===== config.mk =====
export PLATFORM = asap7
export DESIGN_NAME = anabellek_hakem
export DESIGN_NICKNAME = d
export VERILOG_FILES = /design/src/rtl/anabellek_hakem.sv
export SDC_FILE = /design/constraint.sdc
export NUM_CORES = 1
export LEC_CHECK = 0
export ABC_AREA = 1
export BUFFER_PORTS_ARGS = -buffer_cell BUFx2_ASAP7_75t_R
export CORE_UTILIZATION = 35
export CORNER = TC
export CTS_BUF_LIST = BUFx8_ASAP7_75t_R BUFx16f_ASAP7_75t_R
export CTS_CLUSTER_DIAMETER = 40
export CTS_CLUSTER_SIZE = 40
export DETAILED_ROUTE_END_ITERATION = 8
export PLACE_DENSITY_LB_ADDON = 0.15
export SYNTH_ARGS = -nofsm -noshare
export SYNTH_HDL_FRONTEND = slang
export SYNTH_SLANG_ARGS = --single-unit

===== constraint.sdc =====
# times in ps, capacitances in fF
create_clock -name clk_i -period 407 [get_ports clk_i]
set_clock_uncertainty 15 [all_clocks]
set_input_delay 40.7 -clock clk_i [delete_from_list [all_inputs] [get_ports clk_i]]
set_output_delay 40.7 -clock clk_i [all_outputs]
set_load 0.5 [all_outputs]

===== src/rtl/anabellek_hakem.sv =====
// anabellek_hakem
// Main-memory arbiter. It multiplexes N requester channels onto the single
// iomem port, with fixed or round-robin priority, a bus timeout and a sticky
// error flag. It also holds a free-running 64-bit cycle counter whose high
// word is snapshotted on every low-word read, so a 64-bit value read in two
// halves is never torn.
//
// Ports
//   clk_i, rst_i          clock, synchronous active-high reset
//   ist_valid_i [N]       per-channel request (held until its ready pulse)
//   ist_ready_o [N]       one-cycle completion pulse for the granted channel
//   ist_wstrb_i [4N]      byte strobes, channel k in [4k+3:4k], 0 = read
//   ist_addr_i  [ADR_BIT*N] word address, channel k in slice k
//   ist_wdata_i [32N]     write data, channel k in slice k
//   ist_rdata_o [32]      shared read data, valid with ist_ready_o
//   iomem_*               registered main-memory request port
//   tmr_sec_i, tmr_adr_i  timer read select / address (bit 2: 0 low, 1 high)
//   tmr_veri_o [32]       combinational timer read data
//   hata_o                sticky timeout flag, cleared by hata_temizle_i
module anabellek_hakem #(
   parameter int          KANAL_SAYISI = 3,
   parameter int          ADR_BIT      = 17,
   parameter logic [31:0] TABAN_ADR    = 32'h4000_0000,
   parameter int          ONCELIK_MODU = 1,
   parameter int          ZAMAN_ASIMI  = 1024
) (
   input  logic                            clk_i,
   input  logic                            rst_i,
   input  logic [KANAL_SAYISI-1:0]         ist_valid_i,
   output logic [KANAL_SAYISI-1:0]         ist_ready_o,
   input  logic [4*KANAL_SAYISI-1:0]       ist_wstrb_i,
   input  logic [ADR_BIT*KANAL_SAYISI-1:0] ist_addr_i,
   input  logic [32*KANAL_SAYISI-1:0]      ist_wdata_i,
   output logic [31:0]                     ist_rdata_o,
   output logic                            iomem_valid,
   input  logic                            iomem_ready,
   output logic [3:0]                      iomem_wstrb,
   output logic [31:0]                     iomem_addr,
   output logic [31:0]                     iomem_wdata,
   input  logic [31:0]                     iomem_rdata,
   input  logic                            tmr_sec_i,
   input  logic [31:0]                     tmr_adr_i,
   output logic [31:0]                     tmr_veri_o,
   output logic                            hata_o,
   input  logic                            hata_temizle_i
);

   localparam int N     = KANAL_SAYISI;
   localparam int IDX_W = (N > 1) ? $clog2(N) : 1;
   localparam int CNT_W = (ZAMAN_ASIMI > 0) ? $clog2(ZAMAN_ASIMI + 1) : 1;
   localparam logic [CNT_W-1:0] CNT_LIMIT = CNT_W'(ZAMAN_ASIMI);
   // Bits of iomem_addr owned by the channel word address plus byte offset;
   // the rest come from TABAN_ADR. Built in 64 bits so ADR_BIT+2 = 32 works.
   localparam logic [63:0] ADR_MASK_64 = (64'd1 << (ADR_BIT + 2)) - 64'd1;
   localparam logic [31:0] ADR_MASK    = ADR_MASK_64[31:0];
   localparam logic [31:0] HATA_VERI   = 32'hDEAD_BEEF;

   typedef enum logic [1:0] {BOSTA, ISTEK, TAMAM} durum_t;

   durum_t             durum_q, durum_d;
   logic [IDX_W-1:0]   son_q, son_d;
   logic [CNT_W-1:0]   cnt_q, cnt_d;
   logic               iomem_valid_q, iomem_valid_d;
   logic [3:0]         iomem_wstrb_q, iomem_wstrb_d;
   logic [31:0]        iomem_addr_q, iomem_addr_d;
   logic [31:0]        iomem_wdata_q, iomem_wdata_d;
   logic [N-1:0]       ist_ready_q, ist_ready_d;
   logic [31:0]        ist_rdata_q, ist_rdata_d;
   logic               hata_q, hata_d;
   logic [63:0]        sayac_q, sayac_d;
   logic [31:0]        ust_kopya_q, ust_kopya_d;

   logic [ADR_BIT-1:0] adr_dizi   [N];
   logic [3:0]         wstrb_dizi [N];
   logic [31:0]        wdata_dizi [N];

   logic [IDX_W-1:0]   kazanan;
   logic               bulundu;
   int                 aday;
   logic               tmr_adr_unused;

   for (genvar k = 0; k < N; k++) begin : g_ayir
      assign adr_dizi[k]   = ist_addr_i[k*ADR_BIT +: ADR_BIT];
      assign wstrb_dizi[k] = ist_wstrb_i[4*k +: 4];
      assign wdata_dizi[k] = ist_wdata_i[32*k +: 32];
   end

   // Winner search. Round-robin starts one past the last grant and wraps;
   // since son < N and i < N a single subtraction is enough for the modulo.
   always_comb begin
      kazanan = '0;
      bulundu = 1'b0;
      aday    = 0;
      for (int i = 0; i < N; i++) begin
         if (ONCELIK_MODU == 0) begin
            aday = i;
         end else begin
            aday = int'(son_q) + 1 + i;
            if (aday >= N) aday = aday - N;
         end
         if (!bulundu && ist_valid_i[IDX_W'(aday)]) begin
            bulundu = 1'b1;
            kazanan = IDX_W'(aday);
         end
      end
   end

   always_comb begin
      durum_d       = durum_q;
      son_d         = son_q;
      cnt_d         = cnt_q;
      iomem_valid_d = iomem_valid_q;
      iomem_wstrb_d = iomem_wstrb_q;
      iomem_addr_d  = iomem_addr_q;
      iomem_wdata_d = iomem_wdata_q;
      ist_ready_d   = '0;
      ist_rdata_d   = ist_rdata_q;
      sayac_d       = sayac_q + 64'd1;
      ust_kopya_d   = ust_kopya_q;
      hata_d        = hata_q;

      // Clear first so that a timeout in the same cycle still wins below.
      if (hata_temizle_i) hata_d = 1'b0;

      if (tmr_sec_i && !tmr_adr_i[2]) ust_kopya_d = sayac_q[63:32];

      case (durum_q)
         BOSTA: begin
            if (bulundu) begin
               durum_d       = ISTEK;
               son_d         = kazanan;
               cnt_d         = '0;
               iomem_valid_d = 1'b1;
               iomem_wstrb_d = wstrb_dizi[kazanan];
               iomem_wdata_d = wdata_dizi[kazanan];
               iomem_addr_d  = (TABAN_ADR & ~ADR_MASK) | (32'(adr_dizi[kazanan]) << 2);
            end
         end
         ISTEK: begin
            cnt_d = cnt_q + CNT_W'(1);
            if (iomem_ready) begin
               durum_d            = TAMAM;
               iomem_valid_d      = 1'b0;
               ist_rdata_d        = iomem_rdata;
               ist_ready_d[son_q] = 1'b1;
            end else if (ZAMAN_ASIMI != 0 && cnt_q == CNT_LIMIT) begin
               durum_d            = TAMAM;
               iomem_valid_d      = 1'b0;
               ist_rdata_d        = HATA_VERI;
               ist_ready_d[son_q] = 1'b1;
               hata_d             = 1'b1;
            end
         end
         TAMAM: begin
            durum_d = BOSTA;
         end
         default: begin
            durum_d = BOSTA;
         end
      endcase
   end

   always_ff @(posedge clk_i) begin
      if (rst_i) begin
         durum_q       <= BOSTA;
         son_q         <= IDX_W'(N - 1);
         cnt_q         <= '0;
         iomem_valid_q <= 1'b0;
         iomem_wstrb_q <= '0;
         iomem_addr_q  <= '0;
         iomem_wdata_q <= '0;
         ist_ready_q   <= '0;
         ist_rdata_q   <= '0;
         hata_q        <= 1'b0;
         sayac_q       <= '0;
         ust_kopya_q   <= '0;
      end else begin
         durum_q       <= durum_d;
         son_q         <= son_d;
         cnt_q         <= cnt_d;
         iomem_valid_q <= iomem_valid_d;
         iomem_wstrb_q <= iomem_wstrb_d;
         iomem_addr_q  <= iomem_addr_d;
         iomem_wdata_q <= iomem_wdata_d;
         ist_ready_q   <= ist_ready_d;
         ist_rdata_q   <= ist_rdata_d;
         hata_q        <= hata_d;
         sayac_q       <= sayac_d;
         ust_kopya_q   <= ust_kopya_d;
      end
   end

   assign ist_ready_o = ist_ready_q;
   assign ist_rdata_o = ist_rdata_q;
   assign iomem_valid = iomem_valid_q;
   assign iomem_wstrb = iomem_wstrb_q;
   assign iomem_addr  = iomem_addr_q;
   assign iomem_wdata = iomem_wdata_q;
   assign hata_o      = hata_q;

   // Only bit 2 of the timer address selects the word.
   assign tmr_veri_o = !tmr_sec_i ? 32'd0 : (tmr_adr_i[2] ? ust_kopya_q : sayac_q[31:0]);
   assign tmr_adr_unused = ^{tmr_adr_i[31:3], tmr_adr_i[1:0]};

endmodule


Word-level counts from Yosys, hierarchy flattened
Cells that the tools add are included.
- register bits after elaboration: 202
- logic and storage cells: 100
- output and inout bits: 137
- bits in latches: 0
- bits in writable memories: 0
- memories: 0
- input port bits: 231
- bits in read-only memories: 0
- add/sub/neg operators: 8
- shift-type cells: 0
- bitwise gates (word level): 2
- reductions and logical operators: 16
- order comparisons: 9
- divide/modulo/power cells: 0
- multipliers: 0
- mux-type cells: 49
- equal/unequal tests: 4
- operators with widths (cell ; number):
    $mux 32 ; 6
    $add 64x1->64 const B ; 1
    $bmux 32 s2 ; 1
    $bmux 17 s2 ; 1
    $mux 17 ; 2
    $pmux 11 s2 ; 1
    $mux 2 ; 9
    $mux 1 ; 17
    $lt 2x4->1 const B ; 3
    $add 11x1->11 const B ; 1
    $eq 11x11->1 const B ; 1
    $mux 11 ; 1
    $bmux 4 s2 ; 1
    $ge 4x2->1 const B ; 2
    $mux 4 ; 2
    $reduce_and 2->1 ; 4
    $bmux 1 s2 ; 3
    $mux 3 ; 2
    $sub 2x2->2 const B ; 3
    $add 3x1->4 const B ; 1
    $add 3x2->4 const B ; 1
    $logic_and 1x1->1 ; 4
    $pmux 2 s2 ; 1
    $reduce_bool 2->1 ; 2
    16 further kinds ; 18

Longest topological paths before layout
Gate-level depths: netlist of run 1.
- depth in word-level cells: 17
- gate-level depth with buffers: 13
- mapped depth without buffers: 11

Worst setup path after synthesis of run 1
Ideal clock, no wire load.
- kind: register to register
- start: reg son_q[0]
- end: reg iomem_wdata_q[2], in the netlist iomem_wdata[2]
- stages on the path, launching flop included: 12
- required time: 370.5 ps
- clock period less this slack: 352.0 ps
- arrival: 315.5 ps
- setup time: 21.5 ps
- buffers on the path: 3
- setup slack: 55.0 ps
- path through: DFFHQNx1 > BUFx6f > XOR2x2 > NOR2x1 > NOR2x1 > NAND2x1 > OAI21x1 > BUFx4f > BUFx3 > AND2x2 > AOI21x1 > AOI21x1
- longest elaborated chain between the ends: 17
- elaborated cells between the ends (all ways): 36
- classes of those cells: add/sub (6); order compare (3); mux (21); bitwise (1); reduce/logical (5)
- RTL lines (what ; line ; source):
    start: declaration ; 61 ; logic [IDX_W-1:0] son_q, son_d;
    start signal: assignment ; 166 ; son_q <= IDX_W'(N - 1);
    start signal: assignment ; 179 ; son_q <= son_d;
    $add 2x1->3 (*) ; 98 ; aday = int'(son_q) + 1 + i;
    branches (longest 16 deep; another with $add 3x1->4) ; -- ;
    end signal: assignment ; 184 ; iomem_wdata_q <= iomem_wdata_d;
    end: declaration ; 66 ; logic [31:0] iomem_wdata_q, iomem_wdata_d;
Mark *: on every way between the ends. The select of a mux whose other input is x is not followed.
A chain may end at the register's enable or synchronous reset.

Worst setup path after layout of run 1
- start: reg son_q[1]
- end: reg iomem_wdata_q[1], in the netlist iomem_wdata[1]
Same word-level chain as after synthesis.

==> results of run 1 <==
## cell usage in the layout (no fill, tap or decap)
cell        instances
BUFx2             658
INVx1             224
NAND2x1           215
DFFHQNx1          201
AND2x2            164
AOI21x1           144
NOR2x1             84
AND3x1             69
OA211x2            64
OAI21x1            52
AO21x1             38
OA21x2             32
AOI221x1           24
BUFx3              19
TIELOx1            14
BUFx6f             12
OR3x1              11
AND4x1             11
NAND3x1             7
NOR2x2              6
AND5x1              6
BUFx16f             6
NOR3x1              4
INVx2               3
OR4x1               3
BUFx8               3
NAND2x2             2
OR2x2               2
INVx4               1
OAI22x1             1
XOR2x2              1
AND2x4              1
AOI211x1            1
CKINVDCx20          1
BUFx5               1
BUFx10              1
BUFx4f              1
BUFx12              1
DFFHQNx2            1
## cell usage after synthesis, drive strengths merged
master,instances,share of area (%)
TIELO,1,0.025
AND3,69,3.5
OR3,11,0.56
NAND3,7,0.65
INV,228,5.8
OA21,32,1.9
OAI21,52,3.5
AOI21,144,9.8
AND2,165,8.4
AO21,38,1.9
BUF,88,4.5
NAND2,217,11
OR2,2,0.10
AOI221,24,2.9
OR4,3,0.18
XOR2,1,0.093
NOR2,90,4.8
OA211,64,4.3
AOI211,1,0.10
AND5,6,0.41
DFFHQN,202,34
AND4,11,0.65
OAI22,1,0.085
NOR3,4,0.37
## through the flow
stage,hold slack (ps),instances,setup WS [ps]
6_report,0.362,2251,16.0
5_1_grt,0.629,2251,6.62
3_3_place_gp,38.1,1896,12.6
3_5_place_dp,38.7,1896,14.4
4_1_cts,0.0157,2208,1.85
2_1_floorplan,34.0,1474,55.0
## what timing repair did
action,4_1_cts,5_1_grt
hold buffers,302,35
endpoints found under the setup margin,0,53
endpoints found under the hold margin,92,30
setup buffers,0,8
gates resized for setup,0,17
## metal layers
layer | share of wire [%] | routed length (microns)
M2 | 37 | 1720
M3 | 49 | 2300
M4 | 7.6 | 358
M5 | 7.0 | 330
M6 | 0 | 0
M7 | 0 | 0
## worst min-delay path by stage
stage	start	end	slack (ps)	depth (start not counted)
5_1_grt	ist_wdata_i[95]	iomem_wdata[31]$_SDFFE_PP0P_	0.6	5
2_1_floorplan	ist_wdata_i[95]	iomem_wdata[31]$_SDFFE_PP0P_	34	2
6_report	ist_wdata_i[24]	iomem_wdata[24]$_SDFFE_PP0P_	0.4	6
3_3_place_gp	sayac_q[30]$_SDFF_PP0_	sayac_q[30]$_SDFF_PP0_	38	1
4_1_cts	iomem_rdata[29]	ist_rdata_o[29]$_SDFFE_PP0P_	0.02	5
3_5_place_dp	sayac_q[30]$_SDFF_PP0_	sayac_q[30]$_SDFF_PP0_	39	1
## power breakdown
part	internal (mW)	switching, mW	leakage, nW	total (mW)
registers	0.725	0.0353	44.9	0.760
clock network	0.135	0.205	4.30	0.340
logic	0.649	0.764	151	1.41
## worst min-delay path: cells and delay by family
kind,cells,cell delay (ps)
buffers and inverters,2,34
AO/OA/AOI/OAI,2,21
AND/OR/NAND/NOR,2,20
## state kept, by name, indices dropped and copies added (netlist names)
| name | cells |
|---|---|
| durum_q | 2 |
| cnt_q | 11 |
| ist_rdata_o | 32 |
| son_q | 2 |
| ist_ready_o | 3 |
| sayac_q | 64 |
| iomem_wdata | 32 |
| iomem_addr | 18 |
| hata_o | 1 |
| iomem_wstrb | 4 |
| iomem_valid | 1 |
| ust_kopya_q | 32 |
## final cells by class
| type | instances | area, sq um | area share (%) |
|---|---|---|---|
| Sequential cell | 202 | 58.9 | 26.2 |
| Clock inverter | 1 | 0.554 | 0.247 |
| Multi-Input combinational cell | 942 | 95.2 | 42.4 |
| Tap cell | 162 | 4.72 | 2.10 |
| Timing Repair Buffer | 693 | 52.1 | 23.2 |
| Clock buffer | 9 | 2.45 | 1.09 |
| Inverter | 228 | 10.1 | 4.48 |
| Tie cell | 14 | 0.612 | 0.273 |
## kinds of logic (layout without fill, tap and decap cells)
logic type                count (synthesis)  in the layout  share of synthesized area, %
AOI/OAI and AO/OA                       356            356                          24.5
xor gates and xnor gates                  1              1                        0.0934
buffers and inverters                   316            931                          10.4
DFF                                     202            202                          34.3
other                                     1             14                        0.0255
and+or+nand+nor                         585            585                          30.7
==> reports/results.env, run 1 <==
SETUP-VIOLATIONS-FINAL=0
POSTLAYOUTCELLAREA_SQ_UM=225
SEQ_AREA_FRAC_SYNTH_PCT=34.3
CTS.REPORTEDPATHS.CLKPINSLEW_PS=34
NETLIST_AREA_SQ_UM=172
SYNTH_CELL_TYPES=30
DIE_Y_MICRONS=24.2
WORST_SETUP_PATH_ENDPOINT='iomem_wdata[1]$_SDFFE_PP0P_'
CRITICAL_PATH.TOP_DELAY_FAMILY='buffers and inverters'
CLOCK-ROOT-BUFFER='BUFx8'
GLOBAL_ROUTE.USAGE.M4_PCT=2.85
PORTBUFFERS=322
SLEW_VIOLS_FINAL=0
GP_CONGESTION=0.574
PERIOD_SHARE_PCT=96.1
PLACEMENT.CELL_AREA_SQ_UM=196
CPMAXSTAGEDELAYCELL='DFFHQNx2'
PIN_SLEW_WITH_THE_LEAST_HEADROOM_TO_ITS_LIMIT_PS=213
TIMING.SETUP.CRITICAL_PATH_CLASS='flip-flop to flip-flop'
GR_PEAK_LAYER='M2'
FLOORPLAN.DIE_AREA_SQ_UM=583
DR_VIAS_CELL=6.49
DRT_FIRST_ITER_VIOLATIONS=194
MAX-CAP-VIOLATIONS=0
TIMING.CRITICAL_PATH.DEPTH=13
ANTENNADIODECOUNT=0
WORST_IR_DROP_VDD_mV=6.92
ROUTE.FINAL.WIRE_LENGTH_MICRONS=4710
WORST-R2R-SETUP-SLACK_PS=16
DIE_X_MICRONS=24.2
MAX_FREQ_MHz=2560
OUTCOME='finished clean'
R2R-END='iomem_wdata[1]$_SDFFE_PP0P_'
INITIAL_CORE_UTIL_PCT=35.6
GRT.M3_USAGE_PCT=19.9
DRT-WIRELENGTH-PER-CELL_MICRONS=2.09
COREAREA_SQ_UM=483
DESIGN.PORTCOUNT=368
DRCVIOLATIONCOUNT=0
GRT_FIRST_PASS_WIRELENGTH_MICRONS=7280
POST-LAYOUT-TOTAL-POWER_mW=2.51
CRITICAL_PATH.STARTPOINT='son_q[1]$_SDFFE_PP1P_'
SETUP-TNS-FINAL_PS=0
CRIT_FANOUT=11
FINAL_UTIL_PCT=46.5
YOSYS_REGISTER_BITS=202
CRIT_PATH_END_KIND='flip-flop'
FINAL_HOLD_VIOL_COUNT=0
AREA.GROWTH.SYNTH_TO_FINAL_PCT=30.7
STD_CELL_ROWS=81
GRT_PASS1_VIAS=14400
WORSTSKEWPAIRLATENCY_PS=81
USE_M2_PCT=20.0
HTREE_LEVELS=1
SYNTHESIS.AREA_PER_INSTANCE_SQ_UM=0.118
DRT.ANTENNA.VIOLATING_NETS=0
CTS_TREE='built'
CRITICAL-PATH-MAX-STAGE-DELAY_PS=77
PIN_COUNT_OF_THE_BIGGEST_NET_ENTERING_GLOBAL_ROUTING=65
DRT_FIRST_PASS_ITERS=4
WORST_HOLD_PATH_TYPE='input port to flip-flop'
CRIT_PATH_CELL_TRACE='BUFx6f -> INVx4 -> NAND3x1 -> NAND2x1 -> NOR2x2 -> NAND2x1 -> OAI21x1 -> INVx2 -> AND2x4 -> BUFx3 -> OAI21x1 -> AOI21x1 -> BUFx2'
CRITICAL_PATH_ARRIVAL_PS=443
CRITICAL_PATH.N_BUFFERS_INVERTERS=5
DP_HPWL_MICRONS=3440
GLOBALROUTE.TOTALOVERFLOW=0
WORST_SETUP_PATH_START_KIND='flip-flop'
FINAL_NET_COUNT=2321
SYNTH-WARNING-COUNT=1
TOTAL_CLOCK_BUFFERS_CREATED_BY_CTS=9
FINALWORSTPATHREQUIREDPERIOD_PS=391
POWERDENSITY_nW_PER_UM2=11200
REG2REG_DEPTH=13
GROUTE.USAGE.OVERALL_PCT=9.59
CTS_NUM_SINKS=202
RSZ0062_AT_GRT='no'
DR_TOTAL_VIAS=14600
CP_DATA_REQUIRED_TIME_PS=459
FINAL_LAYOUT_SIZE_SUFFIX_GT1_SHARE_PCT=46.9
CLK_PATH_BUF_DEPTH=3
SYN-INSTANCE-COUNT=1461
WORST_SLEW_MARGIN_REL_PCT=33.5
NUM-FILL-CELLS=2572
CRIT-REG2REG-LAUNCH='son_q[1]$_SDFFE_PP1P_'
TOTAL_LEAKAGE_POWER_nW=200
(Power assumes the default switching activity.)
==> run 2: changes to the inputs <==
- MAX_ROUTING_LAYER: default -> M5
==> reports/results.env, run 2 (synthesis results as in run 1) <==
POST-LAYOUT-TOTAL-POWER_mW=2.50
DRT_FIRST_PASS_ITERS=4
FLOORPLAN.DIE_AREA_SQ_UM=583
POWERDENSITY_nW_PER_UM2=11100
ROUTE.FINAL.WIRE_LENGTH_MICRONS=4730
TOTAL_CLOCK_BUFFERS_CREATED_BY_CTS=9
HTREE_LEVELS=1
CRITICAL_PATH.TOP_DELAY_FAMILY='simple AND/OR/NAND/NOR gates'
GRT_PASS1_VIAS=14400
CLOCK-ROOT-BUFFER='BUFx8'
FINAL_LAYOUT_SIZE_SUFFIX_GT1_SHARE_PCT=47.4
DRT-WIRELENGTH-PER-CELL_MICRONS=2.08
CTS.REPORTEDPATHS.CLKPINSLEW_PS=40
SEQPWRFRAC_PCT=30.3
CRITICAL-PATH-MAX-STAGE-DELAY_PS=78
DRT.ANTENNA.VIOLATING_NETS=0
TOTAL_LEAKAGE_POWER_nW=202
CRIT_PATH_CELL_TRACE='INVx3 -> NAND3x1 -> NAND2x1 -> NOR2x2 -> NAND2x1 -> INVx1 -> OAI21x1 -> BUFx8 -> NAND2x1 -> NAND2x1 -> AOI21x1 -> AOI21x1 -> BUFx2'
FINAL_HOLD_VIOL_COUNT=0
DRT_FIRST_ITER_VIOLATIONS=175
DRCVIOLATIONCOUNT=0
WORST_IR_DROP_VDD_mV=6.77
GP_CONGESTION=0.635
WORST_SLEW_MARGIN_REL_PCT=52.8
SETUP-VIOLATIONS-FINAL=0
TIMING.SETUP.CRITICAL_PATH_CLASS='flip-flop to flip-flop'
SWITCHING_COMPONENT_OF_THE_POWER_mW=1.00
CELL_INTERNAL_PWR_mW=1.50
GROUTE.USAGE.OVERALL_PCT=12.5
WORST-R2R-SETUP-SLACK_PS=12
PORTBUFFERS=322
LARGEST_REGISTER='sayac_q'
DIE_Y_MICRONS=24.2
CLK_PATH_BUF_DEPTH=3
GLOBALROUTE.TOTALOVERFLOW=0
CPMAXSTAGEDELAYCELL='DFFHQNx2'
DESIGN.PORTCOUNT=368
COREAREA_SQ_UM=483
DR_VIAS_CELL=6.43
CTS_TREE='built'
WORST_SETUP_PATH_START_KIND='flip-flop'
CRITICAL_PATH.N_BUFFERS_INVERTERS=4
FINAL_NET_COUNT=2345
WORST_HOLD_PATH_TYPE='input port to flip-flop'
PIN_SLEW_WITH_THE_LEAST_HEADROOM_TO_ITS_LIMIT_PS=151
CRIT_PATH_END_KIND='flip-flop'
SLEW_VIOLS_FINAL=0
DP_HPWL_MICRONS=3450
NETSWITCHINGFRACTION_PCT=40.1
SETUP-TNS-FINAL_PS=0
DIE_X_MICRONS=24.2
CP_DATA_REQUIRED_TIME_PS=462
INITIAL_CORE_UTIL_PCT=35.6
CRITICAL_PATH.MOST_COMMON_CELL='NAND2x1'
PERIOD_SHARE_PCT=97.0
DR_TOTAL_VIAS=14600
PIN_COUNT_OF_THE_BIGGEST_NET_ENTERING_GLOBAL_ROUTING=65
WORSTSKEWPAIRLATENCY_PS=83
ANTENNADIODECOUNT=0
STD_CELL_ROWS=81
MOSTFREQUENTLAYOUTCELL='BUFx2'
CTS_NUM_SINKS=202
CRITICAL_PATH_ARRIVAL_PS=450
MAX_FREQ_MHz=2530
LARGEST_REG_FLOPS=64
M2WIRELENGTH_MICRONS=1770
MAX-CAP-VIOLATIONS=0
FINAL_CELL_MIX='BUFx2, INVx1, NAND2x1, DFFHQNx1, AND2x2'
FINALWORSTPATHREQUIREDPERIOD_PS=395
AREA.GROWTH.SYNTH_TO_FINAL_PCT=31.6
POWER_FRAC_COMB_PCT=56.0
OUTCOME='finished clean'
WL_M4_MICRONS=336
M3WIRELENGTH_MICRONS=2350
GRT_FIRST_PASS_WIRELENGTH_MICRONS=7290
SHARE_CLK_OF_TOTAL_POWER_PCT=13.6
CRIT_FANOUT=54
run 2: cell types whose count changed in the layout (fill, tap and decap cells not counted), sizes merged:
| cell | before | now |
|---|---|---|
| BUF | 702 | 726 |
run 2: final timing paths:
kind | start | cells after the start | to
worst max-delay path | son_q[1]$_SDFFE_PP1P_ | 13 | iomem_wdata[14]$_SDFFE_PP0P_
worst min-delay path | iomem_ready | 4 | durum_q[1]$_SDFFE_PP0P_
worst max register to register | son_q[1]$_SDFFE_PP1P_ | 13 | iomem_wdata[14]$_SDFFE_PP0P_
worst min register to register | sayac_q[30]$_SDFF_PP0_ | 1 | sayac_q[30]$_SDFF_PP0_
run 2: layer usage:
layer / GRT usage, % / part of all wire, % / vias up
M3: 20.7 / 50 / 675
M2: 20.0 / 37 / 7730
M5: 3.09 / 5.7 / 0
M4: 2.77 / 7.1 / 251
M7: - / 0 / -
M1: - / - / 5962
M6: - / 0 / 0
run 2: final cells by class:
type,count,area [sq um]
timing repair buffer,717,53.7
multi-input combinational,942,95.1
fill,2604,257
sequential,202,58.9
inverter,228,10.0
tie,14,0.612
clock buffer,9,2.45
clock inverter,1,0.554
tap,162,4.72
run 2: power by group through the flow:
stage / Clock, mW / Sequential [mW] / Combinational, mW
3_5_place_dp: 0 / 0.786 / 1.21
5_1_grt: 0.360 / 0.763 / 1.48
3_3_place_gp: 0 / 0.786 / 1.21
6_report: 0.341 / 0.759 / 1.40
2_1_floorplan: 0 / 0.780 / 1.06
4_1_cts: 0.348 / 0.760 / 1.38
run 2: through the flow:
step / instance area, sq um / setup WS, ps / instances / hold WS [ps] / utilization [%]
floorplan: 172 / 55.0 / 1474 / 34.0 / -
global placement: 196 / 10.0 / 1898 / 38.1 / 40.6
detailed placement: 196 / 7.65 / 1898 / 38.8 / 40.6
CTS: 224 / 1.70 / 2246 / 0.0572 / 46.3
global route: 226 / -1.88 / 2275 / -0.708 / 46.8
finish: 226 / 12.1 / 2275 / 0.671 / 46.8
run 2: repair_timing:
item                                    4_1_cts  5_1_grt
resized for setup                             1        8
hold buffers                                338       22
endpoints found under the setup margin        1       53
setup buffers                                 0        7
endpoints found under the hold margin        92       21
cloned                                        0        0
run 2: worst min-delay path: cells and delay by family:
family	cells	cell delay, ps
compound gates	1	21
buf+inv	2	37
simple gates	1	17
